$ cat src/rtl/ec1_run_ctrl.sv
// Run/step/breakpoint sequencer for the EC-1 core: turns button requests into a
// one-clock cpu_ce on the board clock and tracks the number of issued instruction cycles.
module ec1_run_ctrl #(
    parameter int unsigned DIV   = 100_000_000,
    parameter int unsigned CNT_W = 27,
    parameter int unsigned PC_W  = 4
) (
    input  logic            clk,
    input  logic            Reset,
    input  logic            run_btn,
    input  logic            step_btn,
    input  logic            stop_btn,
    input  logic            bp_en,
    input  logic [PC_W-1:0] bp_addr,
    input  logic [PC_W-1:0] pc,
    input  logic            H,
    output logic            cpu_ce,
    output logic [1:0]      state,
    output logic [15:0]     cycle_cnt
);

    localparam int unsigned CC_W     = 16;
    localparam int unsigned NB       = 3;
    localparam int unsigned BTN_RUN  = 0;
    localparam int unsigned BTN_STEP = 1;
    localparam int unsigned BTN_STOP = 2;

    localparam logic [CNT_W-1:0] TICK_LAST = CNT_W'(DIV - 1);
    localparam logic [CC_W-1:0]  CC_MAX    = '1;

    typedef enum logic [1:0] {
        ST_STOP = 2'b00,
        ST_RUN  = 2'b01,
        ST_STEP = 2'b10,
        ST_HALT = 2'b11
    } state_e;

    state_e           state_q, state_d;
    logic [CNT_W-1:0] tick_q, tick_d;
    logic             skip_bp_q, skip_bp_d;
    logic             cpu_ce_q, cpu_ce_d;
    logic [CC_W-1:0]  cycle_cnt_q, cycle_cnt_d;
    logic [NB-1:0]    btn_m_q, btn_m_d;
    logic [NB-1:0]    btn_s1_q, btn_s1_d;
    logic [NB-1:0]    btn_s2_q, btn_s2_d;
    logic [NB-1:0]    btn_ev;
    logic             ev_run, ev_step, ev_stop;
    logic             bp_hit;

    // Two-flop synchroniser plus edge flop; one event per press.
    always_comb begin
        btn_m_d  = {stop_btn, step_btn, run_btn};
        btn_s1_d = btn_m_q;
        btn_s2_d = btn_s1_q;
        btn_ev   = btn_s1_q & ~btn_s2_q;
    end

    assign ev_run  = btn_ev[BTN_RUN];
    assign ev_step = btn_ev[BTN_STEP];
    assign ev_stop = btn_ev[BTN_STOP];
    assign bp_hit  = bp_en && (pc == bp_addr) && !skip_bp_q;

    always_ff @(posedge clk or posedge Reset) begin
        if (Reset) begin
            state_q     <= ST_STOP;
            tick_q      <= '0;
            skip_bp_q   <= 1'b0;
            cpu_ce_q    <= 1'b0;
            cycle_cnt_q <= '0;
            btn_m_q     <= '0;
            btn_s1_q    <= '0;
            btn_s2_q    <= '0;
        end else begin
            state_q     <= state_d;
            tick_q      <= tick_d;
            skip_bp_q   <= skip_bp_d;
            cpu_ce_q    <= cpu_ce_d;
            cycle_cnt_q <= cycle_cnt_d;
            btn_m_q     <= btn_m_d;
            btn_s1_q    <= btn_s1_d;
            btn_s2_q    <= btn_s2_d;
        end
    end

    // Next state; halt outranks every button, stop outranks step outranks run.
    always_comb begin
        state_d     = state_q;
        tick_d      = '0;
        skip_bp_d   = skip_bp_q;
        cpu_ce_d    = 1'b0;
        cycle_cnt_d = cycle_cnt_q;

        if (cpu_ce_q && (cycle_cnt_q != CC_MAX)) begin
            cycle_cnt_d = cycle_cnt_q + CC_W'(1);
        end

        if (state_q != ST_HALT && H) begin
            state_d = ST_HALT;
        end else begin
            case (state_q)
                ST_STOP: begin
                    if (!ev_stop) begin
                        if (ev_step) begin
                            state_d  = ST_STEP;
                            cpu_ce_d = 1'b1;
                        end else if (ev_run) begin
                            state_d   = ST_RUN;
                            skip_bp_d = 1'b1;
                        end
                    end
                end
                ST_STEP: begin
                    state_d = ST_STOP;
                end
                ST_RUN: begin
                    if (ev_stop) begin
                        state_d = ST_STOP;
                    end else if (tick_q == TICK_LAST) begin
                        // skip_bp lets a resumed run step off the breakpoint PC once.
                        if (bp_hit) begin
                            state_d = ST_STOP;
                        end else begin
                            cpu_ce_d  = 1'b1;
                            skip_bp_d = 1'b0;
                        end
                    end else begin
                        tick_d = tick_q + CNT_W'(1);
                    end
                end
                ST_HALT: begin
                    state_d = ST_HALT;
                end
            endcase
        end
    end

    assign cpu_ce    = cpu_ce_q;
    assign state     = state_q;
    assign cycle_cnt = cycle_cnt_q;

endmodule
$ cat config.mk
export PLATFORM = asap7
export DESIGN_NAME = ec1_run_ctrl
export DESIGN_NICKNAME = d
export VERILOG_FILES = /design/src/rtl/ec1_run_ctrl.sv
export SDC_FILE = /design/constraint.sdc
export NUM_CORES = 1
export LEC_CHECK = 0
export BUFFER_PORTS_ARGS = -buffer_cell BUFx2_ASAP7_75t_R
export CAP_MARGIN = 15
export CORE_ASPECT_RATIO = 1.1
export CORE_MARGIN = 1.2
export CORE_UTILIZATION = 60
export CORNER = TC
export DETAILED_ROUTE_END_ITERATION = 6
export PLACE_DENSITY = 0.94
export SYNTH_ARGS = -nofsm -noshare
export SYNTH_HDL_FRONTEND = slang
export SYNTH_SLANG_ARGS = --single-unit
$ cat constraint.sdc
# times in ps, capacitances in fF
create_clock -name clk -period 880 [get_ports clk]
set_input_delay 88 -clock clk [delete_from_list [all_inputs] [get_ports clk]]
set_output_delay 88 -clock clk [all_outputs]
set_load 3 [all_outputs]
==> run summary <==
======================================================================================================
Per-cell routed wire length ............................................................. 1.55 microns
Layout Skew .............................................................................      7.46 ps
Result of the run ....................................................................... finished, final reports clean
DR DRC count ............................................................................            0
CP Depth ................................................................................            5
Critical path endpoint category .........................................................    flip-flop
Finish-stage setup viols ................................................................            0
Combined area of the multi-input logic cells ............................................   16.3 sq um
Mapped cell area ........................................................................   39.4 sq um
Routed vias/inst ........................................................................         6.36
Number of buffers inserted to repair setup after CTS ....................................            0
Number of maximum-capacitance constraint violations .....................................            0
Area growth from synthesis to final layout ..............................................        17.3%
Worst EP required .......................................................................       925 ps
Slew at the pin closest to its max-slew limit ...........................................       236 ps
Count of vias placed by the detailed router .............................................         2533
Number of I/O port buffers ..............................................................           33
Pin count of the biggest net entering global routing ....................................           57
Mean area per synthesized cell ..........................................................  0.159 sq um
Core area ...............................................................................   62.1 sq um
Area share of fa/ha/maj cells after synthesis ...........................................            0
CTS tree ................................................................................         done
Post-route worst hold slack .............................................................      19.3 ps
Unrepaired setup endpoints after global routing .........................................           no
Cell seen most often among critical-path stages ......................................... OR4x1_ASAP7_75t_R
Total number of placement rows ..........................................................           30
WS Path Type ............................................................................      reg2reg
CTS Buffer Depth ........................................................................            2
Leading cell types in the layout, fill and taps excluded ................................ 56 x DFFASRHQNx1_ASAP7_75t_R, 56 x TIEHIx1_ASAP7_75t_R, 38 x BUFx2_ASAP7_75t_R, 29 x INVx1_ASAP7_75t_R, 25 x AND3x1_ASAP7_75t_R
Post-cts resize count ...................................................................            0
Cell family contributing the most delay on the critical path ............................ simple AND/OR/NAND/NOR gates
Total negative slack ....................................................................         0 ps
H-tree Lvls .............................................................................            2
Routability-driven placement congestion ratio ...........................................        0.511
Clock transition at the register clock pins on the worst setup and hold paths after CTS .        49 ps
Overall routing resource usage ..........................................................       0.0699
Clock root buffer ....................................................................... BUFx2_ASAP7_75t_R
Total buffers and inverters traversed by the critical path ..............................            0
Sequential cell area in the final layout ................................................   21.2 sq um
Yosys warns .............................................................................            1
Synthesized netlist cell count ..........................................................          248
Die Y ................................................................................... 10.9 microns
Type of the worst min-delay path ........................................................       in2reg
Main combinational cell family by area after synthesis .................................. simple AND/OR/NAND/NOR gates
CP peak stage delay .....................................................................        84 ps
Final-layout fill cell count ............................................................          300
Share of the synthesized area in compound gates (AO/OA/AOI/OAI) .........................       0.0511
Depth of the worst register-to-register path ............................................            5
Total Wirelength ........................................................................  617 microns
Post-place instance area ................................................................   45.4 sq um
Area fraction in and, or, nand and nor cells after synthesis ............................        0.268
Clock insertion delay at the later pin of the skew report ...............................        59 ps
Peak Freq ...............................................................................     2.80 GHz
Flip-flop and latch count after synthesis ...............................................           56
Worst Min Path Start ....................................................................      run_btn
List of cells traversed by the critical path ............................................ OR5x1, OR4x1, OR4x1, XOR2x2, AND2x4
Slew Viols, Final .......................................................................            0
Share of layout cells above drive strength 1 ............................................        0.266
Fin. Hold Viols .........................................................................            0
Time the worst path needs with I/O delays and setup .....................................       357 ps
Leftover overflow at the end of global routing ..........................................            0
Antenna-violating nets left .............................................................            0
Netlist cell types ......................................................................           26
Starting Density ........................................................................        0.635
Number of design-rule violations left by the first detailed-router iteration ............           80
CP startpoint kind ......................................................................    flip-flop
Source of the critical timing path ......................................................    tick_q[0]
Die footprint ...........................................................................    110 sq um
Slowest cell on crit path ............................................................... DFFASRHQNx1_ASAP7_75t_R
WP data arrival .........................................................................       402 ps
Worst relative slew slack ...............................................................        0.262
Layout Nets .............................................................................          352
Maximum vdd drop ........................................................................     0.706 mV
Clk sink count ..........................................................................           56
Total iterations of the first detailed-routing run ......................................            2
I/O pins ................................................................................           34
Cts hold-fix bufs .......................................................................            0
Pwr/cell area ........................................................................... 2000 mW/mm^2
HPWL after detailed placement ...........................................................  468 microns
Maximum fanout count along the critical path ............................................           11
Final instance area .....................................................................   46.2 sq um
Period Utilization, post-route ..........................................................        0.406
Xor and xnor fraction of the mapped netlist area ........................................       0.0936
Static leakage ..........................................................................      31.2 nW
Final core occ ..........................................................................        0.744
Vias in the first global route ..........................................................         2371
Sequential share of the synthesized area ................................................        0.539
Cell depth of the worst min-delay path ..................................................            1
R2r startpoint ..........................................................................    tick_q[0]
TritonCTS buffer count ..................................................................            5
Wire length of the first global-routing pass ............................................      1.04 mm
Number of antenna diodes ................................................................            0
DIE WIDTH ............................................................................... 10.1 microns
======================================================================================================
flip-flops by register name, summed over array words and instances (netlist names):
| signal | cells |
|---|---|
| tick_q | 27 |
| cycle_cnt | 16 |
| btn_m_q | 3 |
| btn_s1_q | 3 |
| btn_s2_q | 3 |
| state | 2 |
| cpu_ce | 1 |
| skip_bp_q | 1 |
synth_stat cells, drive strengths merged:
master     number  share of area
OR3            19          0.042
TIEHI           1         0.0011
NAND2          19          0.042
BUF             6          0.014
DFFASRHQN      56           0.54
AND2           10          0.024
AND5            2         0.0059
XOR2            6          0.024
AND4            1         0.0026
INV            30          0.033
OR5             4          0.012
OR4            18          0.047
OA21            2         0.0052
AOI21           1         0.0030
XNOR2          17          0.069
OAI21          10          0.030
OR2             9          0.020
OA211           3         0.0089
AND3           26          0.058
AO21            2         0.0044
NOR3            1         0.0041
NOR2            5          0.011
worst register-to-register path: cells and delay by family (launching register included):
kind / cells / stage delay (ps)
flops: 1 / 84
xor+xnor: 1 / 40
simple gates: 4 / 220
where the power goes:
part	total, mW	leakage [nW]	switching, mW	internal, mW
logic	0.00910	21.9	0.00604	0.00304
clock network	0.0364	0.895	0.0225	0.0139
registers	0.0468	8.40	0.00108	0.0457
cells by family (layout without fill, tap and decap cells):
family                 Yosys count  count (layout)
buffers and inverters           36              71
other                            1              56
flip-flops                      56              56
AND/OR/NAND/NOR                114             114
AO/OA/AOI/OAI                   18              18
XOR/XNOR                        23              23
metal layers:
metal,vias to the layer above,track usage,wire (microns)
M7,-,0,0
M6,0,0,0
M5,0,0.0256,26
M4,27,0.0195,53
M3,151,0.150,326
M2,1404,0.144,211
M1,951,-,-
final timing paths:
path | end | slack, ps
setup / recovery | tick_q[23] | 523
hold / removal | btn_m_q[0] | 19
setup reg to reg | tick_q[23] | 523
hold reg to reg | btn_s1_q[2] | 44
max in group asynchronous | tick_q[19] | 753
min in group asynchronous | cycle_cnt[15] | 79
area by class of cell:
cell class / count / area share
timing repair buffer: 33 / 0.0521
tie: 56 / 0.0530
tap: 60 / 0.0379
multi-input combinational: 155 / 0.352
clock buffer: 7 / 0.0155
inverter: 30 / 0.0287
clock inverter: 1 / 0.00158
sequential: 56 / 0.459
stage by stage:
stage                     setup WS (ps)  instances  power, mW
after detailed placement            530        390     0.0576
after global routing                510        398     0.0952
after global placement              535        390     0.0574
after floorplan                     553        303     0.0554
after CTS                           522        398     0.0922
final                               523        398     0.0922
(Power assumes the default switching activity.)
